This run uses the IHP SG13G2 PDK with a modified .lib file. The gates' delay, capacitance and power values were changed, so the results differ from those of the original IHP SG13G2. The other PDK files (.lef, .gds, wire RC) are unchanged.

**config.mk**
```make
export PLATFORM = ihp-sg13g2
export DESIGN_NAME = mc_control
export DESIGN_NICKNAME = d
export VERILOG_FILES = /design/src/rtl/mc_control.sv
export SDC_FILE = /design/constraint.sdc
export NUM_CORES = 1
export LEC_CHECK = 0
export ABC_AREA = 0
export BUFFER_PORTS_ARGS = -buffer_cell sg13g2_buf_2
export CELL_PAD_IN_SITES_DETAIL_PLACEMENT = 1
export CELL_PAD_IN_SITES_GLOBAL_PLACEMENT = 1
export CORE_MARGIN = 20
export CORE_UTILIZATION = 43
export CTS_BUF_LIST = sg13g2_buf_16
export DETAILED_ROUTE_END_ITERATION = 6
export GPL_TIMING_DRIVEN = 0
export LIB_FILES = /design/modified/sg13g2_stdcell_typ_1p20V_25C.lib
export PLACE_DENSITY_LB_ADDON = 0.15
export SYNTH_ARGS = -nofsm -noshare
export SYNTH_HDL_FRONTEND = slang
export SYNTH_SLANG_ARGS = --single-unit
```
**constraint.sdc**
```tcl
create_clock -name clk -period 2.7 [get_ports clk]
set_clock_uncertainty 0.1 [all_clocks]
set_input_delay 0.405 -clock clk [delete_from_list [all_inputs] [get_ports clk]]
set_output_delay 0.405 -clock clk [all_outputs]
set_load 0.05 [all_outputs]
```
**src/rtl/mc_control.sv**
```systemverilog
// Multicycle control FSM: sequences fetch/decode/execute/memory/writeback.
// Latency: 3 (beq/j), 4 (R-type/addi/sw), 5 (lw) cycles with memory always ready.
// Backpressure: FETCH, MEMRD and MEMWR hold their request until mem_ready=1.
module mc_control #(
  parameter int CNT_W = 32
) (
  input  logic             clk,
  input  logic             rst_n,
  input  logic [5:0]       opcode,
  input  logic [5:0]       funct,
  input  logic             zero,
  input  logic             mem_ready,
  output logic [2:0]       alu_op,
  output logic             alu_src_a,
  output logic [1:0]       alu_src_b,
  output logic [1:0]       pc_source,
  output logic             pc_write,
  output logic             pc_write_cond,
  output logic             i_or_d,
  output logic             mem_read,
  output logic             mem_write,
  output logic             ir_write,
  output logic             reg_write,
  output logic             reg_dst,
  output logic             mem_to_reg,
  output logic             illegal,
  output logic [CNT_W-1:0] retired
);

  typedef enum logic [3:0] {
    S_FETCH, S_DECODE, S_MEMADR, S_MEMRD, S_MEMWB, S_MEMWR,
    S_EXEC, S_ALUWB, S_ADDIEX, S_ADDIWB, S_BRANCH, S_JUMP
  } state_t;

  localparam logic [2:0] ALU_AND = 3'b000;
  localparam logic [2:0] ALU_OR  = 3'b001;
  localparam logic [2:0] ALU_ADD = 3'b010;
  localparam logic [2:0] ALU_SUB = 3'b110;
  localparam logic [2:0] ALU_SLT = 3'b111;

  localparam logic [5:0] OP_RTYPE = 6'b000000;
  localparam logic [5:0] OP_LW    = 6'b100011;
  localparam logic [5:0] OP_SW    = 6'b101011;
  localparam logic [5:0] OP_ADDI  = 6'b001000;
  localparam logic [5:0] OP_BEQ   = 6'b000100;
  localparam logic [5:0] OP_J     = 6'b000010;

  localparam logic [CNT_W-1:0] CNT_ONE = {{(CNT_W-1){1'b0}}, 1'b1};

  state_t     state;
  logic [2:0] exec_op;
  logic       funct_ok;

  // The branch decision is made in the datapath (pc_write_cond & zero), so the
  // flag is not needed by the sequencer itself.
  logic unused_zero;
  assign unused_zero = zero;

  // R-type funct decode; unsupported funct falls back to ADD and is flagged.
  always_comb begin
    exec_op  = ALU_ADD;
    funct_ok = 1'b1;
    case (funct)
      6'b100000: exec_op = ALU_ADD;
      6'b100010: exec_op = ALU_SUB;
      6'b100100: exec_op = ALU_AND;
      6'b100101: exec_op = ALU_OR;
      6'b101010: exec_op = ALU_SLT;
      default:   funct_ok = 1'b0;
    endcase
  end

  // State sequencing, registered illegal pulse and retired-instruction count.
  always_ff @(posedge clk) begin
    if (!rst_n) begin
      state   <= S_FETCH;
      illegal <= 1'b0;
      retired <= '0;
    end else begin
      illegal <= 1'b0;
      case (state)
        S_FETCH:  if (mem_ready) state <= S_DECODE;
        S_DECODE: begin
          case (opcode)
            OP_LW, OP_SW: state <= S_MEMADR;
            OP_RTYPE:     state <= S_EXEC;
            OP_ADDI:      state <= S_ADDIEX;
            OP_BEQ:       state <= S_BRANCH;
            OP_J:         state <= S_JUMP;
            default: begin
              state   <= S_FETCH;
              illegal <= 1'b1;
            end
          endcase
        end
        S_MEMADR: state <= (opcode == OP_SW) ? S_MEMWR : S_MEMRD;
        S_MEMRD:  if (mem_ready) state <= S_MEMWB;
        S_MEMWR: begin
          if (mem_ready) begin
            state   <= S_FETCH;
            retired <= retired + CNT_ONE;
          end
        end
        S_EXEC: begin
          if (funct_ok) begin
            state <= S_ALUWB;
          end else begin
            state   <= S_FETCH;
            illegal <= 1'b1;
          end
        end
        S_ADDIEX: state <= S_ADDIWB;
        S_MEMWB, S_ALUWB, S_ADDIWB, S_BRANCH, S_JUMP: begin
          state   <= S_FETCH;
          retired <= retired + CNT_ONE;
        end
        default:  state <= S_FETCH;
      endcase
    end
  end

  // Moore output decode from the state register; EXEC alu_op and FETCH
  // ir/pc strobes additionally look at funct and mem_ready.
  always_comb begin
    alu_op        = 3'b000;
    alu_src_a     = 1'b0;
    alu_src_b     = 2'd0;
    pc_source     = 2'd0;
    pc_write      = 1'b0;
    pc_write_cond = 1'b0;
    i_or_d        = 1'b0;
    mem_read      = 1'b0;
    mem_write     = 1'b0;
    ir_write      = 1'b0;
    reg_write     = 1'b0;
    reg_dst       = 1'b0;
    mem_to_reg    = 1'b0;
    case (state)
      S_FETCH: begin
        mem_read  = 1'b1;
        alu_src_b = 2'd1;
        alu_op    = ALU_ADD;
        ir_write  = mem_ready;
        pc_write  = mem_ready;
      end
      S_DECODE: begin
        alu_src_b = 2'd3;
        alu_op    = ALU_ADD;
      end
      S_MEMADR, S_ADDIEX: begin
        alu_src_a = 1'b1;
        alu_src_b = 2'd2;
        alu_op    = ALU_ADD;
      end
      S_MEMRD: begin
        i_or_d   = 1'b1;
        mem_read = 1'b1;
      end
      S_MEMWB: begin
        reg_write  = 1'b1;
        mem_to_reg = 1'b1;
      end
      S_MEMWR: begin
        i_or_d    = 1'b1;
        mem_write = 1'b1;
      end
      S_EXEC: begin
        alu_src_a = 1'b1;
        alu_op    = exec_op;
      end
      S_ALUWB: begin
        reg_write = 1'b1;
        reg_dst   = 1'b1;
      end
      S_ADDIWB: reg_write = 1'b1;
      S_BRANCH: begin
        alu_src_a     = 1'b1;
        alu_op        = ALU_SUB;
        pc_write_cond = 1'b1;
        pc_source     = 2'd1;
      end
      S_JUMP: begin
        pc_write  = 1'b1;
        pc_source = 2'd2;
      end
      default: ;
    endcase
  end

endmodule
```
**ihp-sg13g2_excerpts/config.mk**
```make
# From ihp-sg13g2/config.mk (excerpt)
# A value set with ?= is a default, which the design's own settings replace.
export DONT_USE_CELLS += \
sg13g2_lgcp_1 \
sg13g2_sighold \
sg13g2_slgcp_1 \
sg13g2_dfrbp_2
export MIN_ROUTING_LAYER    ?= Metal2
export MAX_ROUTING_LAYER    ?= Metal5
```
**ihp-sg13g2_excerpts/tech.lef**
```lef
# From ihp-sg13g2/lef/sg13g2_tech.lef (excerpt)
LAYER Metal1
  TYPE ROUTING ;
  DIRECTION HORIZONTAL ;
  PITCH 0.42 ;
  WIDTH 0.16 ;
END Metal1
LAYER Metal2
  TYPE ROUTING ;
  DIRECTION VERTICAL ;
  PITCH 0.48 ;
  WIDTH 0.20 ;
END Metal2
LAYER Metal3
  TYPE ROUTING ;
  DIRECTION HORIZONTAL ;
  PITCH 0.42 ;
  WIDTH 0.20 ;
END Metal3
LAYER Metal4
  TYPE ROUTING ;
  DIRECTION VERTICAL ;
  PITCH 0.48 ;
  WIDTH 0.20 ;
END Metal4
LAYER Metal5
  TYPE ROUTING ;
  DIRECTION HORIZONTAL ;
  PITCH 0.42 ;
  WIDTH 0.20 ;
END Metal5
# From ihp-sg13g2/lef/sg13g2_stdcell.lef (excerpt)
SITE CoreSite
  CLASS CORE ;
  SIZE 0.48 BY 3.78 ;
END CoreSite
```
**ihp-sg13g2_excerpts/setRC.tcl**
```tcl
# From ihp-sg13g2/setRC.tcl (excerpt)
# kohm/um and pF/um, for estimates until the routed wires are extracted.
set_layer_rc -layer Metal2 -resistance 2.53519E-03 -capacitance 1.69121E-04
set_layer_rc -layer Metal3 -resistance 1.54329E-03 -capacitance 1.82832E-04
set_layer_rc -layer Metal4 -resistance 6.31424E-04 -capacitance 1.66454E-04
set_layer_rc -layer Metal5 -resistance 6.84051E-04 -capacitance 8.57431E-05
set_wire_rc -signal -resistance 2.07259E-03 -capacitance 1.73072E-04
set_wire_rc -clock -resistance 2.48603E-03 -capacitance 1.44812E-04
```
**ihp-sg13g2_excerpts/modified/cells.lib**
```liberty
/* Modified .lib (not the original IHP SG13G2 values) */
/* An excerpt, not the whole library; the values are the modified ones that the flow read. Cells:
   for some kinds of gate, the type with the most total area after synthesis of the first run. Some
   cells of the worst setup path after layout of the first run are included. Some of that path's
   arcs have their delay table, with only the index points near the path's slews and loads. Where
   several tables fit an arc's edges, the slowest sets its delay; tables that set no delay on this
   path are left out. Further tables are examples, with their first few index points only.
   Everything else is left out. */
/* /design/modified/sg13g2_stdcell_typ_1p20V_25C.lib (modified) */
library (sg13g2_stdcell_typ_1p20V_25C) {
  delay_model : table_lookup;
  capacitive_load_unit (1,pf);
  leakage_power_unit : "1pW";
  time_unit : "1ns";
  voltage_unit : "1V";
  nom_voltage : 1.2;
  power_lut_template (POWER_7x7ds1) {
    variable_1 : input_transition_time;
    variable_2 : total_output_net_capacitance;
  }
  lu_table_template (TIMING_DELAY_7x7ds1) {
    variable_1 : input_net_transition;
    variable_2 : total_output_net_capacitance;
  }
  power_lut_template (passive_POWER_7x1ds1) {
    variable_1 : input_transition_time;
  }
  cell (sg13g2_a21oi_1) {
    area : 9.072;
    cell_leakage_power : 146.531;
    pin (Y) {
      direction : "output";
      function : "!((A1*A2)+B1)";
      max_capacitance : 0.3;
      timing () {
        related_pin : "A1";
        timing_sense : negative_unate;
        timing_type : combinational;
        cell_rise (TIMING_DELAY_7x7ds1) {
          index_1 ("0.0186, 0.0966, 0.174");
          index_2 ("0.001, 0.0234, 0.039");
          values ( \
            "0.0867839, 0.330601, 0.497162", \
            "0.134398, 0.39065, 0.557995", \
            "0.160463, 0.441136, 0.610611" \
          );
        }
      }
    }
    pin (A1) {
      direction : "input";
      capacitance : 0.00406879;
      rise_capacitance : 0.00403099;
      fall_capacitance : 0.00410659;
    }
    pin (A2) {
      direction : "input";
      capacitance : 0.00411681;
      rise_capacitance : 0.00417936;
      fall_capacitance : 0.00405427;
    }
    pin (B1) {
      direction : "input";
      capacitance : 0.00388569;
      rise_capacitance : 0.00398088;
      fall_capacitance : 0.00379052;
    }
  }
  cell (sg13g2_and2_1) {
    area : 9.072;
    cell_leakage_power : 206.415;
    pin (X) {
      direction : "output";
      function : "(A*B)";
      max_capacitance : 0.3;
      timing () {
        related_pin : "A";
        timing_sense : positive_unate;
        timing_type : combinational;
        cell_rise (TIMING_DELAY_7x7ds1) {
          index_1 ("0.0186, 0.0966");
          index_2 ("0.001, 0.0234");
          values ( \
            "0.0815459, 0.166151", \
            "0.121139, 0.206941" \
          );
        }
      }
    }
    pin (A) {
      direction : "input";
      capacitance : 0.00259341;
      rise_capacitance : 0.00259526;
      fall_capacitance : 0.00259155;
    }
    pin (B) {
      direction : "input";
      capacitance : 0.00258684;
      rise_capacitance : 0.00264129;
      fall_capacitance : 0.00253239;
    }
  }
  cell (sg13g2_buf_8) {
    area : 23.5872;
    cell_leakage_power : 1136.01;
    pin (X) {
      direction : "output";
      function : "A";
      max_capacitance : 2.4;
      timing () {
        related_pin : "A";
        timing_sense : positive_unate;
        timing_type : combinational;
        cell_rise (TIMING_DELAY_7x7ds1) {
          index_1 ("0.0186, 0.0966");
          index_2 ("0.001, 0.1872, 0.312");
          values ( \
            "0.0558704, 0.128711, 0.172578", \
            "0.0936785, 0.167695, 0.211413" \
          );
        }
      }
    }
    pin (A) {
      direction : "input";
      capacitance : 0.00882275;
      rise_capacitance : 0.00897012;
      fall_capacitance : 0.0086754;
    }
  }
  cell (sg13g2_dfrbpq_1) {
    area : 48.9888;
    cell_leakage_power : 719.828;
    pin (Q) {
      direction : "output";
      function : "IQ";
      max_capacitance : 0.3;
      timing () {
        related_pin : "CLK";
        timing_sense : non_unate;
        timing_type : rising_edge;
        cell_rise (TIMING_DELAY_7x7ds1) {
          index_1 ("0.0186, 0.0966, 0.174");
          index_2 ("0.0234, 0.039");
          values ( \
            "0.301316, 0.360226", \
            "0.353195, 0.412262", \
            "0.38794, 0.446993" \
          );
        }
      }
    }
    pin (CLK) {
      direction : "input";
      capacitance : 0.00288047;
      rise_capacitance : 0.00308812;
      fall_capacitance : 0.0026382;
      internal_power () {
        rise_power (passive_POWER_7x1ds1) {
          index_1 ("0.0186, 0.0966");
          values ( \
            "0.0110468, 0.0106605" \
          );
        }
      }
    }
    pin (D) {
      direction : "input";
      capacitance : 0.0014764;
      rise_capacitance : 0.00146591;
      fall_capacitance : 0.00148691;
    }
    pin (RESET_B) {
      direction : "input";
      capacitance : 0.00529013;
      rise_capacitance : 0.00530045;
      fall_capacitance : 0.00528152;
    }
    ff (IQ,IQN) {
      clear : "RESET_B'";
      clocked_on : "CLK";
      next_state : "D";
    }
  }
  cell (sg13g2_inv_1) {
    area : 5.4432;
    cell_leakage_power : 83.1642;
    pin (Y) {
      direction : "output";
      function : "!(A)";
      max_capacitance : 0.3;
      timing () {
        related_pin : "A";
        timing_sense : negative_unate;
        timing_type : combinational;
        cell_rise (TIMING_DELAY_7x7ds1) {
          index_1 ("0.0186, 0.0966, 0.174");
          index_2 ("0.001, 0.0234");
          values ( \
            "0.0353713, 0.146023", \
            "0.0685134, 0.219092", \
            "0.08507, 0.276972" \
          );
        }
      }
    }
    pin (A) {
      direction : "input";
      capacitance : 0.00338359;
      rise_capacitance : 0.00344466;
      fall_capacitance : 0.00332254;
    }
  }
  cell (sg13g2_mux2_1) {
    area : 18.144;
    cell_leakage_power : 256.193;
    pin (X) {
      direction : "output";
      function : "(!S*A0)+(S*A1)";
      max_capacitance : 0.3;
      timing () {
        related_pin : "S";
        timing_sense : negative_unate;
        timing_type : combinational;
        when : "(A0 * !A1)";
        cell_fall (TIMING_DELAY_7x7ds1) {
          index_1 ("0.174, 0.3294, 0.6408");
          index_2 ("0.001, 0.0234, 0.039");
          values ( \
            "0.257044, 0.344673, 0.393083", \
            "0.29763, 0.385385, 0.433661", \
            "0.356995, 0.444781, 0.493184" \
          );
        }
      }
      internal_power () {
        related_pin : "S";
        rise_power (POWER_7x7ds1) {
          index_1 ("0.0186, 0.0966, 0.174");
          index_2 ("0.001, 0.0234");
          values ( \
            "0.0111644, 0.0116326", \
            "0.0110521, 0.0114965", \
            "0.0110137, 0.011371" \
          );
        }
      }
    }
    pin (A0) {
      direction : "input";
      capacitance : 0.00266933;
      rise_capacitance : 0.00271009;
      fall_capacitance : 0.00262856;
    }
    pin (A1) {
      direction : "input";
      capacitance : 0.00276923;
      rise_capacitance : 0.00280982;
      fall_capacitance : 0.00272863;
    }
    pin (S) {
      direction : "input";
      capacitance : 0.0048483;
      rise_capacitance : 0.00489273;
      fall_capacitance : 0.00480387;
    }
  }
  cell (sg13g2_nand4_1) {
    area : 10.8864;
    cell_leakage_power : 154.756;
    pin (Y) {
      direction : "output";
      function : "!(A*B*C*D)";
      max_capacitance : 0.3;
      timing () {
        related_pin : "A";
        timing_sense : negative_unate;
        timing_type : combinational;
        cell_fall (TIMING_DELAY_7x7ds1) {
          index_1 ("0.0966, 0.174");
          index_2 ("0.001, 0.0234");
          values ( \
            "0.147412, 0.477017", \
            "0.180014, 0.535859" \
          );
        }
      }
      timing () {
        related_pin : "D";
        timing_sense : negative_unate;
        timing_type : combinational;
        cell_fall (TIMING_DELAY_7x7ds1) {
          index_1 ("0.174, 0.3294, 0.6408");
          index_2 ("0.001, 0.0234");
          values ( \
            "0.223905, 0.554782", \
            "0.269907, 0.626607", \
            "0.332112, 0.747607" \
          );
        }
      }
    }
    pin (A) {
      direction : "input";
      capacitance : 0.00324426;
      rise_capacitance : 0.00327979;
      fall_capacitance : 0.00320873;
    }
    pin (B) {
      direction : "input";
      capacitance : 0.00340168;
      rise_capacitance : 0.00351089;
      fall_capacitance : 0.00329247;
    }
    pin (C) {
      direction : "input";
      capacitance : 0.00342285;
      rise_capacitance : 0.00354641;
      fall_capacitance : 0.00329928;
    }
    pin (D) {
      direction : "input";
      capacitance : 0.00338925;
      rise_capacitance : 0.00352704;
      fall_capacitance : 0.00325148;
    }
  }
  cell (sg13g2_nor2_1) {
    area : 7.2576;
    cell_leakage_power : 85.4112;
    pin (Y) {
      direction : "output";
      function : "!(A+B)";
      max_capacitance : 0.3;
      internal_power () {
        related_pin : "B";
        rise_power (POWER_7x7ds1) {
          index_1 ("0.0186, 0.0966, 0.174");
          index_2 ("0.001, 0.0234");
          values ( \
            "0.00276967, 0.00328771", \
            "0.00266624, 0.00297364", \
            "0.0028573, 0.00294622" \
          );
        }
      }
    }
    pin (A) {
      direction : "input";
      capacitance : 0.00307109;
      rise_capacitance : 0.0030423;
      fall_capacitance : 0.00309987;
    }
    pin (B) {
      direction : "input";
      capacitance : 0.00294825;
      rise_capacitance : 0.0030227;
      fall_capacitance : 0.00287379;
    }
  }
  cell (sg13g2_nor2_2) {
    area : 10.8864;
    pin (Y) {
      direction : "output";
      function : "!(A+B)";
      max_capacitance : 0.3;
      timing () {
        related_pin : "A";
        timing_sense : negative_unate;
        timing_type : combinational;
        cell_rise (TIMING_DELAY_7x7ds1) {
          index_1 ("0.3294, 0.6408");
          index_2 ("0.001, 0.0234");
          values ( \
            "0.14094, 0.315588", \
            "0.164651, 0.403308" \
          );
        }
      }
    }
    pin (A) {
      direction : "input";
      capacitance : 0.00586135;
      rise_capacitance : 0.00581518;
      fall_capacitance : 0.00590753;
    }
    pin (B) {
      direction : "input";
      capacitance : 0.00566036;
      rise_capacitance : 0.00580863;
      fall_capacitance : 0.00551209;
    }
  }
  cell (sg13g2_nor4_1) {
    area : 10.8864;
    pin (Y) {
      direction : "output";
      function : "!(A+B+C+D)";
      max_capacitance : 0.3;
      timing () {
        related_pin : "B";
        timing_sense : negative_unate;
        timing_type : combinational;
        cell_rise (TIMING_DELAY_7x7ds1) {
          index_1 ("0.174, 0.3294, 0.6408");
          index_2 ("0.001, 0.0234");
          values ( \
            "0.242944, 0.675926", \
            "0.280533, 0.739679", \
            "0.327556, 0.85341" \
          );
        }
      }
    }
    pin (A) {
      direction : "input";
      capacitance : 0.00301662;
      rise_capacitance : 0.00298192;
      fall_capacitance : 0.0030513;
    }
    pin (B) {
      direction : "input";
      capacitance : 0.00303303;
      rise_capacitance : 0.00302381;
      fall_capacitance : 0.00304224;
    }
    pin (C) {
      direction : "input";
      capacitance : 0.00300205;
      rise_capacitance : 0.00301603;
      fall_capacitance : 0.00298806;
    }
    pin (D) {
      direction : "input";
      capacitance : 0.00286092;
      rise_capacitance : 0.0029537;
      fall_capacitance : 0.00276814;
    }
  }
  cell (sg13g2_o21ai_1) {
    area : 9.072;
    cell_leakage_power : 145.636;
    pin (Y) {
      direction : "output";
      function : "!((A1+A2)*B1)";
      max_capacitance : 0.3;
      timing () {
        related_pin : "A1";
        timing_sense : negative_unate;
        timing_type : combinational;
        cell_rise (TIMING_DELAY_7x7ds1) {
          index_1 ("0.0186, 0.0966");
          index_2 ("0.001, 0.0234, 0.039");
          values ( \
            "0.078873, 0.26388, 0.390561", \
            "0.112511, 0.302118, 0.429133" \
          );
        }
      }
    }
    pin (A1) {
      direction : "input";
      capacitance : 0.00465274;
      rise_capacitance : 0.00478057;
      fall_capacitance : 0.00452491;
    }
    pin (A2) {
      direction : "input";
      capacitance : 0.00461003;
      rise_capacitance : 0.00486801;
      fall_capacitance : 0.00435205;
    }
    pin (B1) {
      direction : "input";
      capacitance : 0.00442929;
      rise_capacitance : 0.00455348;
      fall_capacitance : 0.0043051;
    }
  }
  cell (sg13g2_or3_1) {
    area : 12.7008;
    cell_leakage_power : 128.019;
    pin (X) {
      direction : "output";
      function : "(A+B+C)";
      max_capacitance : 0.3;
      timing () {
        related_pin : "A";
        timing_sense : positive_unate;
        timing_type : combinational;
        cell_rise (TIMING_DELAY_7x7ds1) {
          index_1 ("0.0186, 0.0966");
          index_2 ("0.001, 0.0234, 0.039");
          values ( \
            "0.121366, 0.24853, 0.330705", \
            "0.198231, 0.326137, 0.408236" \
          );
        }
      }
    }
    pin (A) {
      direction : "input";
      capacitance : 0.00358004;
      rise_capacitance : 0.00359464;
      fall_capacitance : 0.00356545;
    }
    pin (B) {
      direction : "input";
      capacitance : 0.00348813;
      rise_capacitance : 0.00353884;
      fall_capacitance : 0.00343741;
    }
    pin (C) {
      direction : "input";
      capacitance : 0.00331625;
      rise_capacitance : 0.00344916;
      fall_capacitance : 0.00318336;
    }
  }
  cell (sg13g2_tiehi) {
    area : 7.2576;
    cell_leakage_power : 67.3567;
    pin (L_HI) {
      direction : "output";
      function : "1";
    }
  }
  cell (sg13g2_xnor2_1) {
    area : 14.5152;
    cell_leakage_power : 344.738;
    pin (Y) {
      direction : "output";
      function : "!(A^B)";
      max_capacitance : 0.3;
      timing () {
        related_pin : "A";
        timing_sense : non_unate;
        timing_type : combinational;
        cell_rise (TIMING_DELAY_7x7ds1) {
          index_1 ("0.0186, 0.0966");
          index_2 ("0.001, 0.0234, 0.039");
          values ( \
            "0.0718029, 0.246068, 0.364778", \
            "0.108158, 0.28853, 0.40772" \
          );
        }
      }
    }
    pin (A) {
      direction : "input";
      capacitance : 0.00556557;
      rise_capacitance : 0.00559843;
      fall_capacitance : 0.00553271;
    }
    pin (B) {
      direction : "input";
      capacitance : 0.00503743;
      rise_capacitance : 0.00505851;
      fall_capacitance : 0.00501634;
    }
  }
}
```
(results with the modified .lib)
== Cells and area after synthesis of the first run, for the excerpt's cell types ==
Cells by type
  dfrbpq_1: count 37, area 1812.6 um2
  mux2_1: count 24, area 435.5 um2
  nor2_1: count 40, area 290.3 um2
  and2_1: count 27, area 244.9 um2
  o21ai_1: count 16, area 145.2 um2
  nand4_1: count 12, area 130.6 um2
  nor4_1: count 12, area 130.6 um2
  a21oi_1: count 13, area 117.9 um2
  buf_8: count 5, area 117.9 um2
  or3_1: count 9, area 114.3 um2
  inv_1: count 14, area 76.2 um2
  xnor2_1: count 2, area 29.0 um2
  nor2_2: count 1, area 10.9 um2
  tiehi: count 1, area 7.3 um2
  other types (18): count 104, area 1103.0 um2
  total: count 317, area 4766.3 um2

== Worst setup path after layout of the first run, arc by arc ==
With extracted wires. A load is pins plus wire; the timer also models wire resistance, so a delay can differ from the table's value at that load.
Launch
  path type: reg-to-reg
  launch clock arrival: 0.1622 ns
Arcs
  dfrbpq_1: timing arc CLK to Q, edges rise to rise, wire delay to the input 0.0000 ns, input slew 0.0210 ns, fanout 6, output load 0.0294 pF, arc delay 0.3253 ns
  nand4_1: timing arc A to Y, edges rise to fall, wire delay to the input 0.0003 ns, input slew 0.1696 ns, fanout 3, output load 0.0210 pF, arc delay 0.4942 ns
  nor2_2: timing arc A to Y, edges fall to rise, wire delay to the input 0.0004 ns, input slew 0.4746 ns, fanout 3, output load 0.0190 pF, arc delay 0.3158 ns
  nand4_1: timing arc D to Y, edges rise to fall, wire delay to the input 0.0003 ns, input slew 0.2448 ns, fanout 2, output load 0.0150 pF, arc delay 0.4584 ns
  nor4_1: timing arc B to Y, edges fall to rise, wire delay to the input 0.0001 ns, input slew 0.3623 ns, fanout 1, output load 0.0087 pF, arc delay 0.4456 ns
  mux2_1: timing arc S to X, edges rise to fall, wire delay to the input 0.0001 ns, input slew 0.3656 ns, fanout 1, output load 0.0020 pF, arc delay 0.3086 ns
At the end point
  arrival: 2.5116 ns
  required time: 2.5996 ns
  setup slack: 0.0880 ns

(results with the modified .lib)
==> results of run 1 <==
## state kept, by name, summed over array words and instances, names as in the netlist
signal	flops
retired	32
state	4
illegal	1
## placed cells by master, fill, tap and decap left out, drive strengths merged, types with 11 or more instances in the layout
cell type    n
nand2       17
mux2        24
nor2        41
tiehi       37
nor4        21
and2        27
nand4       12
inv         17
buf        118
nor3        17
a21oi       13
dfrbpq      37
o21ai       16
nand3       11
## metrics by stage
stage                     worst slack (ns)  instances  hold WS (ns)
after floorplan                      0.102        353         0.501
after global placement               0.155        417         0.412
after detailed placement            -0.131        436         0.440
after CTS                           0.0957        451         0.452
after global routing               -0.0350        454         0.485
final                               0.0880        454         0.449
## critical path: stages (launching register included)
cell      delay (ns)
dfrbpq_1        0.33
nand4_1         0.49
nor2_2          0.32
nand4_1         0.46
nor4_1          0.45
mux2_1          0.31
## layer usage
metal	GRT usage	vias to the layer above	wire (um)
Metal5	0	-	0
Metal4	0	0	154
Metal3	0.114	39	4950
Metal2	0.207	1203	6760
Metal1	-	1386	-
## path summary, 6_finish.rpt
kind / from / to / slack [ns] / depth (start not counted)
max: retired[20]$_SDFFE_PN0P_ / retired[31]$_SDFFE_PN0P_ / 0.09 / 5
min: retired[31]$_SDFFE_PN0P_ / retired[31]$_SDFFE_PN0P_ / 0.45 / 2
max reg2reg: retired[20]$_SDFFE_PN0P_ / retired[31]$_SDFFE_PN0P_ / 0.09 / 5
min reg2reg: retired[31]$_SDFFE_PN0P_ / retired[31]$_SDFFE_PN0P_ / 0.45 / 2
## power by group
part | internal [uW] | switching [uW]
Clock | 347 | 201
Sequential | 786 | 21.4
Combinational | 156 | 453
## cell families (layout without fill, tap and decap cells)
family                    Yosys count  after routing
other                               1             37
muxes                              24             24
buffers and inverters              36            137
xor gates and xnor gates            3              3
AOI/OAI and AO/OA                  39             39
and+or+nand+nor                   177            177
DFF                                37             37
## cell type report
| type | count | area [um2] | share of cell area |
|---|---|---|---|
| inverter | 14 | 76.2 | 0.0122 |
| timing repair buffer | 89 | 764 | 0.122 |
| multi-input combinational | 243 | 2640 | 0.421 |
| clock buffer | 9 | 408 | 0.0653 |
| tie | 37 | 269 | 0.0429 |
| clock inverter | 3 | 16.3 | 0.00261 |
| buffer | 22 | 274 | 0.0438 |
| sequential | 37 | 1810 | 0.290 |
## repair_timing
| item | 4_1_cts | 5_1_grt |
|---|---|---|
| setup buffers | 3 | 3 |
| endpoints found under the hold margin | 0 | 0 |
| resized for setup | 0 | 5 |
| setup endpoints to repair | 11 | 13 |
| pin swaps | 2 | 3 |
| gates cloned | 0 | 0 |
==> metrics, run 1 <==
routed wire length=11900 um; initial DRC count=168; compound-gate portion of the synthesized area=0.0814; antenna violations before repair=0; number of remaining DRC errors=0; DIE HEIGHT=145 um; Fmax=383 MHz; largest area contributor in the netlist=dfrbpq_1; required time of the critical path=2.60 ns; synth unique cells=32; die area=21100 um2; Post-synth top cells=nor2_1 (40), dfrbpq_1 (37), and2_1 (27), mux2_1 (24); vias in the first global route=2822; Avg Cell Area, Syn=15.0 um2; fraction of layout cells with a size suffix above 1=0.218; fin area=6260 um2; CP Class=register to register; final setup fails=0; Final Util=0.583; crit path max fanout=6; Final Hold Fails=0; main combinational cell family by area after synthesis=simple AND/OR/NAND/NOR gates; Starting Density=0.444; first-pass GRT wire length=18800 um; gr ovfl total=0; max-cap violations=0; Vias=2628; largest net degree at the start of global routing=9; xor and xnor area share after synthesis=0.00914; post-synthesis simple-gate area fraction=0.363; status=complete, no violations; row cnt=27; worst hold path type=register to register; ANT cells=0; most common cell in the netlist=nor2_1; Pwr Total=1960 uW; clock buffer count from CTS=9; CTS tree=built; VDD IR max=4.06 mV; Post-synth top flop=dfrbpq_1; FF+latch count, synth=37; clock buffer depth=2; io pins=66; Worst setup SP type=register; Post-CTS Hold Buffers=0; dpl cell area=5750 um2; CTS Root Cell=buf_16; Slew HR=0.811; Area Growth Syn to Fin=31.3%; Port Buffers=64; Final Wtd Congestion=0.501; largest cells by area after synthesis=dfrbpq_1 (38%), mux2_1 (9.1%), nor2_1 (6.1%); max-fanout violation count=0; Detail Route Antenna Nets=0; clock-pin slew on the worst setup and hold paths=0.02 ns; Leak=0.335 uW; Via density=5.79; PD cells=314 nW/um2; CP endpoint kind=register; Final HPWL DP=9210 um; mux share of post-synthesis cell area=0.0914; drt first pass iters=4; nets=469; Slew @ Worst Pin=0.475 ns; Synth warnings=1; WP data arrival=2.51 ns; TAP cells=0; Die Wd=145 um; Slew Limit Fails=0; Final Critical Period=2.61 ns; clk sink count=37; Mapped Cells=317; Fill cells=762; Final TNS setup=0 ns; WL/cell=26.1 um; Core Area=10700 um2; GRT Overall Usage=0.0775; RSZ-0062 raised after global routing=yes; H-tree depth=3; clock latency on the worst-skew pair=0.16 ns; Yosys top cell area share=0.380; final worst path period share=0.967; Seq/Total Area, Yosys=0.380; Mapped Area=4770 um2
No activity file was read; power rests on OpenSTA's default activity.
==> run 2: changes to the inputs <==
--- a/config.mk
+++ b/config.mk
@@ -16,6 +16,7 @@
 export GPL_TIMING_DRIVEN = 0
 export LIB_FILES = /design/modified/sg13g2_stdcell_typ_1p20V_25C.lib
 export PLACE_DENSITY_LB_ADDON = 0.15
+export RECOVER_POWER = 100
 export SYNTH_ARGS = -nofsm -noshare
 export SYNTH_HDL_FRONTEND = slang
 export SYNTH_SLANG_ARGS = --single-unit
(results with the modified .lib)
==> run 2 against run 1 <==
- sequential cell count unchanged
- maximum frequency increased by 2.0%
- non-clock buffer count unchanged
- sequential share of layout area increased by 0.88 points
- critical path type unchanged
- worst setup slack improved by 0.051 ns
- count of clock-buffer cells in the layout unchanged
- register-to-register slack improved by 0.05 ns
==> metrics, run 2 (same netlist as run 1, synthesis figures left out) <==
WHS Path Cells=2; VDD IR max=3.94 mV; Fmax=390 MHz; routed wire length=11800 um; largest net degree at the start of global routing=9; Worst setup SP type=register; Slew HR=0.813; Slew Limit Fails=0; clk sink count=37; Finished Layout Cells=454; most common cell after layout, fill and taps aside=buf_1; io pins=66; Final HPWL DP=9210 um; Area Growth Syn to Fin=27.4%; Port Buffers=64; clock buffer depth=2; Detail Route Antenna Nets=0; Core Area=10700 um2; Highest Signal Layer=Metal4; CP Class=register to register; register with the most flip-flops=retired; row cnt=27; Hold Startpoint=retired[31]$_SDFFE_PN0P_; clock latency on the worst-skew pair=0.16 ns; crit path max fanout=6; dpl cell area=5750 um2; wire length on Metal3=4990 um; Final Hold Fails=0; required time of the critical path=2.60 ns; gr ovfl total=0; Worst R2R End=retired[31]$_SDFFE_PN0P_; FF-to-FF setup slack=0.14 ns; Slew @ Worst Pin=0.469 ns; WL Metal4=154 um; antenna violations before repair=0; end of the worst hold path=retired[31]$_SDFFE_PN0P_; initial DRC count=176; Starting Density=0.444; RSZ-0062 raised after global routing=yes; final worst path period share=0.949; most frequent cells in the layout=buf_1 (85), nor2_1 (39), dfrbpq_1 (37), tiehi (37), and2_1 (27); nets=469; Final Critical Period=2.56 ns; clock buffer count from CTS=9; Final Wtd Congestion=0.501; CP endpoint kind=register; CTS tree=built; TAP cells=0; worst hold path type=register to register; H-tree depth=3; Place WS=-0.131 ns; final setup fails=0; max-fanout violation count=0; Die Wd=145 um; biggest regs=retired (32), state (4), illegal (1); Vias=2635; Via density=5.80; first-pass GRT wire length=18800 um; Leak=0.335 uW; die area=21100 um2; vias in the first global route=2822; Largest register FFs=32; worst r2r src=retired[20]$_SDFFE_PN0P_; PD cells=318 nW/um2; status=complete, no violations; fin area=6070 um2; DIE HEIGHT=145 um; number of remaining DRC errors=0; ANT cells=0; drt first pass iters=4; Metal2 wire length=6690 um; max-cap violations=0; dpl cells=436; GRT Overall Usage=0.0775; CTS Root Cell=buf_16; clock-pin slew on the worst setup and hold paths=0.02 ns; WL/cell=26.1 um; setup ws final=0.139 ns; WP data arrival=2.46 ns; Post-CTS Hold Buffers=0; fraction of layout cells with a size suffix above 1=0.0925; Worst R2R Path Depth=5
## run 2: changes by cell type in the layout (fill, tap and decap cells not counted), moves of 2 or more
cell    before  now
nor4_2      10    5
buf_1       35   85
buf_2       67   19
buf_8        5    3
nor4_1      11   16
## run 2: routing by layer
layer,GRT usage,up-vias
Metal2,0.207,1211
Metal1,-,1388
Metal4,0,0
Metal5,0,-
Metal3,0.114,36
## run 2: layout make-up
class                      count  area, um2
timing repair buffer          89        677
buffer                        22        241
clock buffer                   9        408
fill                         790       4660
tie                           37        269
multi-input combinational    243       2570
inverter                      14       76.2
clock inverter                 3       16.3
sequential                    37       1810
## run 2: stage by stage
step | setup TNS [ns] | util | hold slack, ns | power [uW]
2_1_floorplan | 0 | - | 0.501 | 1240
3_3_place_gp | 0 | 0.523 | 0.412 | 1380
3_5_place_dp | -0.888 | 0.536 | 0.440 | 1410
4_1_cts | 0 | 0.578 | 0.452 | 1960
5_1_grt | -0.0414 | 0.566 | 0.484 | 2020
6_report | 0 | 0.566 | 0.443 | 1930
## run 2: worst max path at each step
stage / start / end / slack (ns)
6_report: retired[20]$_SDFFE_PN0P_ / retired[31]$_SDFFE_PN0P_ / 0.14
5_1_grt: retired[21]$_SDFFE_PN0P_ / retired[31]$_SDFFE_PN0P_ / -0.03
4_1_cts: retired[21]$_SDFFE_PN0P_ / retired[31]$_SDFFE_PN0P_ / 0.1
3_5_place_dp: retired[9]$_SDFFE_PN0P_ / retired[26]$_SDFFE_PN0P_ / -0.13
3_3_place_gp: retired[9]$_SDFFE_PN0P_ / retired[19]$_SDFFE_PN0P_ / 0.16
2_1_floorplan: state[0]$_SDFFE_PN0P_ / alu_op[2] / 0.10
## run 2: report_power, final
group | switching, uW | total, uW | internal (uW)
Combinational | 444 | 575 | 131
Sequential | 21.3 | 807 | 786
Clock | 201 | 548 | 347
Total | 666 | 1930 | 1260
## run 2: repair_timing
item / 4_1_cts / 5_1_grt
gates resized for setup: 0 / 5
pin swaps: 2 / 3
endpoints found under the setup margin: 11 / 13
setup buffers: 3 / 3
## run 2: critical path, cell delays in order (launching register included)
cell,delay [ns]
dfrbpq_1,0.32
nand4_1,0.49
nor2_2,0.32
nand4_1,0.45
nor4_1,0.42
mux2_1,0.30
==> run 3: changes to the inputs <==
--- a/config.mk
+++ b/config.mk
@@ -15,6 +15,7 @@
 export DETAILED_ROUTE_END_ITERATION = 6
 export GPL_TIMING_DRIVEN = 0
 export LIB_FILES = /design/modified/sg13g2_stdcell_typ_1p20V_25C.lib
+export MAX_ROUTING_LAYER = Metal4
 export PLACE_DENSITY_LB_ADDON = 0.15
 export RECOVER_POWER = 100
 export SYNTH_ARGS = -nofsm -noshare
(results with the modified .lib)
==> run 3 against run 2 <==
- non-clock buffer count did not move
- clock power fell by 0.7%
- worst setup slack got worse by 0.013 ns
- largest cell class unchanged
- cell count did not move
- total power rose by 0.23%
- global-route usage rose by 3.0 points
==> metrics, run 3 (same netlist as run 1, synthesis figures left out) <==
CTS tree=built; routed wire length=11800 um; Largest register FFs=32; Worst setup SP type=register; first-pass GRT wire length=18900 um; clock buffer depth=2; clock buffer count from CTS=9; Clk pwr share=0.281; Port Buffers=64; Area Growth Syn to Fin=26.8%; Detail Route Antenna Nets=0; TAP cells=0; WP data arrival=2.47 ns; Fmax=388 MHz; most common cell after layout, fill and taps aside=buf_1; Worst R2R Path Depth=11; H-tree depth=3; PD cells=320 nW/um2; Final TNS setup=0 ns; GRT Overall Usage=0.108; final worst path period share=0.954; Final Wtd Congestion=0.622; antenna violations before repair=0; register with the most flip-flops=retired; initial DRC count=148; Comb pwr share=0.301; Starting Density=0.444; FF-to-FF setup slack=0.13 ns; largest net degree at the start of global routing=9; Final HPWL DP=9210 um; io pins=66; CTS Root Cell=buf_16; Final Hold Fails=0; CP Class=register to register; DIE HEIGHT=145 um; Via density=5.80; clock latency on the worst-skew pair=0.16 ns; ANT cells=0; Slew Limit Fails=0; Die Wd=145 um; nets=469; status=complete, no violations; crit path max fanout=8; VDD IR max=3.97 mV; max-cap violations=0; most frequent cells in the layout=buf_1 (84), nor2_1 (38), dfrbpq_1 (37), tiehi (37), and2_1 (27); Int Power=1270 uW; WHS Path Cells=2; NetSw=663 uW; gr ovfl total=0; die area=21100 um2; biggest regs=retired (32), state (4), illegal (1); fraction of layout cells with a size suffix above 1=0.0859; CP endpoint kind=register; clock-pin slew on the worst setup and hold paths=0.02 ns; Core Area=10700 um2; number of remaining DRC errors=0; drt first pass iters=4; row cnt=27; Slew @ Worst Pin=0.466 ns; WL/cell=26.1 um; Final Critical Period=2.57 ns; Vias=2631; worst hold path type=register to register; Leak=0.338 uW; sw frac=0.343; required time of the critical path=2.60 ns; Finished Layout Cells=454; final setup fails=0; dpl cells=436; Slew HR=0.814; vias in the first global route=2819; clk sink count=37; Final Util=0.563; Reg power frac=0.418; max-fanout violation count=0
run 3: cell count changes in the layout (fill, tap and decap cells not counted), sizes merged:
| cell | delta |
|---|---|
| dlygate4sd2 | +1 |
| buf | -1 |
run 3: per-stage QoR:
| stage | power [uW] | hold slack [ns] | worst slack, ns | instance area [um2] |
|---|---|---|---|---|
| after floorplan | 1240 | 0.501 | 0.102 | 5030 |
| after global placement | 1380 | 0.412 | 0.155 | 5620 |
| after detailed placement | 1410 | 0.440 | -0.131 | 5750 |
| after CTS | 1960 | 0.452 | 0.0957 | 6200 |
| after global routing | 2030 | 0.484 | -0.0306 | 6040 |
| final | 1930 | 0.443 | 0.125 | 6040 |
run 3: power groups by stage:
stage                     Sequential [uW]  Clock, uW  Combinational (uW)
final                                 809        544                 582
after global routing                  813        576                 639
after CTS                             808        553                 604
after detailed placement              814          0                 601
after global placement                812          0                 570
after floorplan                       825          0                 417
run 3: area by class of cell:
type,count,area [um2]
Sequential cell,37,1810
Buffer,22,249
Clock inverter,3,16.3
Multi-Input combinational cell,243,2530
Fill cell,790,4690
Inverter,14,76.2
Clock buffer,9,408
Tie cell,37,269
Timing Repair Buffer,89,677
run 3: final timing paths:
| check | start | to |
|---|---|---|
| max | state[3]$_SDFFE_PN0P_ | retired[10]$_SDFFE_PN0P_ |
| min | retired[31]$_SDFFE_PN0P_ | retired[31]$_SDFFE_PN0P_ |
| max reg2reg | state[3]$_SDFFE_PN0P_ | retired[10]$_SDFFE_PN0P_ |
| min reg2reg | retired[31]$_SDFFE_PN0P_ | retired[31]$_SDFFE_PN0P_ |
run 3: critical path, stage by stage, from the launching register on:
cell      delay (ns)
dfrbpq_1        0.22
buf_2           0.09
buf_1           0.15
nand2b_1        0.25
nor2_1          0.16
a22oi_1         0.26
buf_1           0.15
buf_1           0.18
buf_2           0.14
buf_1           0.18
nor3_1          0.25
mux2_1          0.27
run 3: timing repair:
action                                 in CTS  in global routing
setup buffers                               3                  3
resized for setup                           0                  4
pin swaps                                   2                  3
cloned                                      0                  0
hold buffers                                0                  0
setup endpoints to repair                  11                 16
endpoints found under the hold margin       0                  0
run 3: layer usage:
| metal | wire length, um | share of wire | track usage | up-vias |
|---|---|---|---|---|
| Metal5 | 0 | 0 | - | - |
| Metal4 | 228 | 0.019 | 0 | 0 |
| Metal3 | 4980 | 0.42 | 0.115 | 43 |
| Metal2 | 6620 | 0.56 | 0.206 | 1196 |
| Metal1 | - | - | - | 1392 |
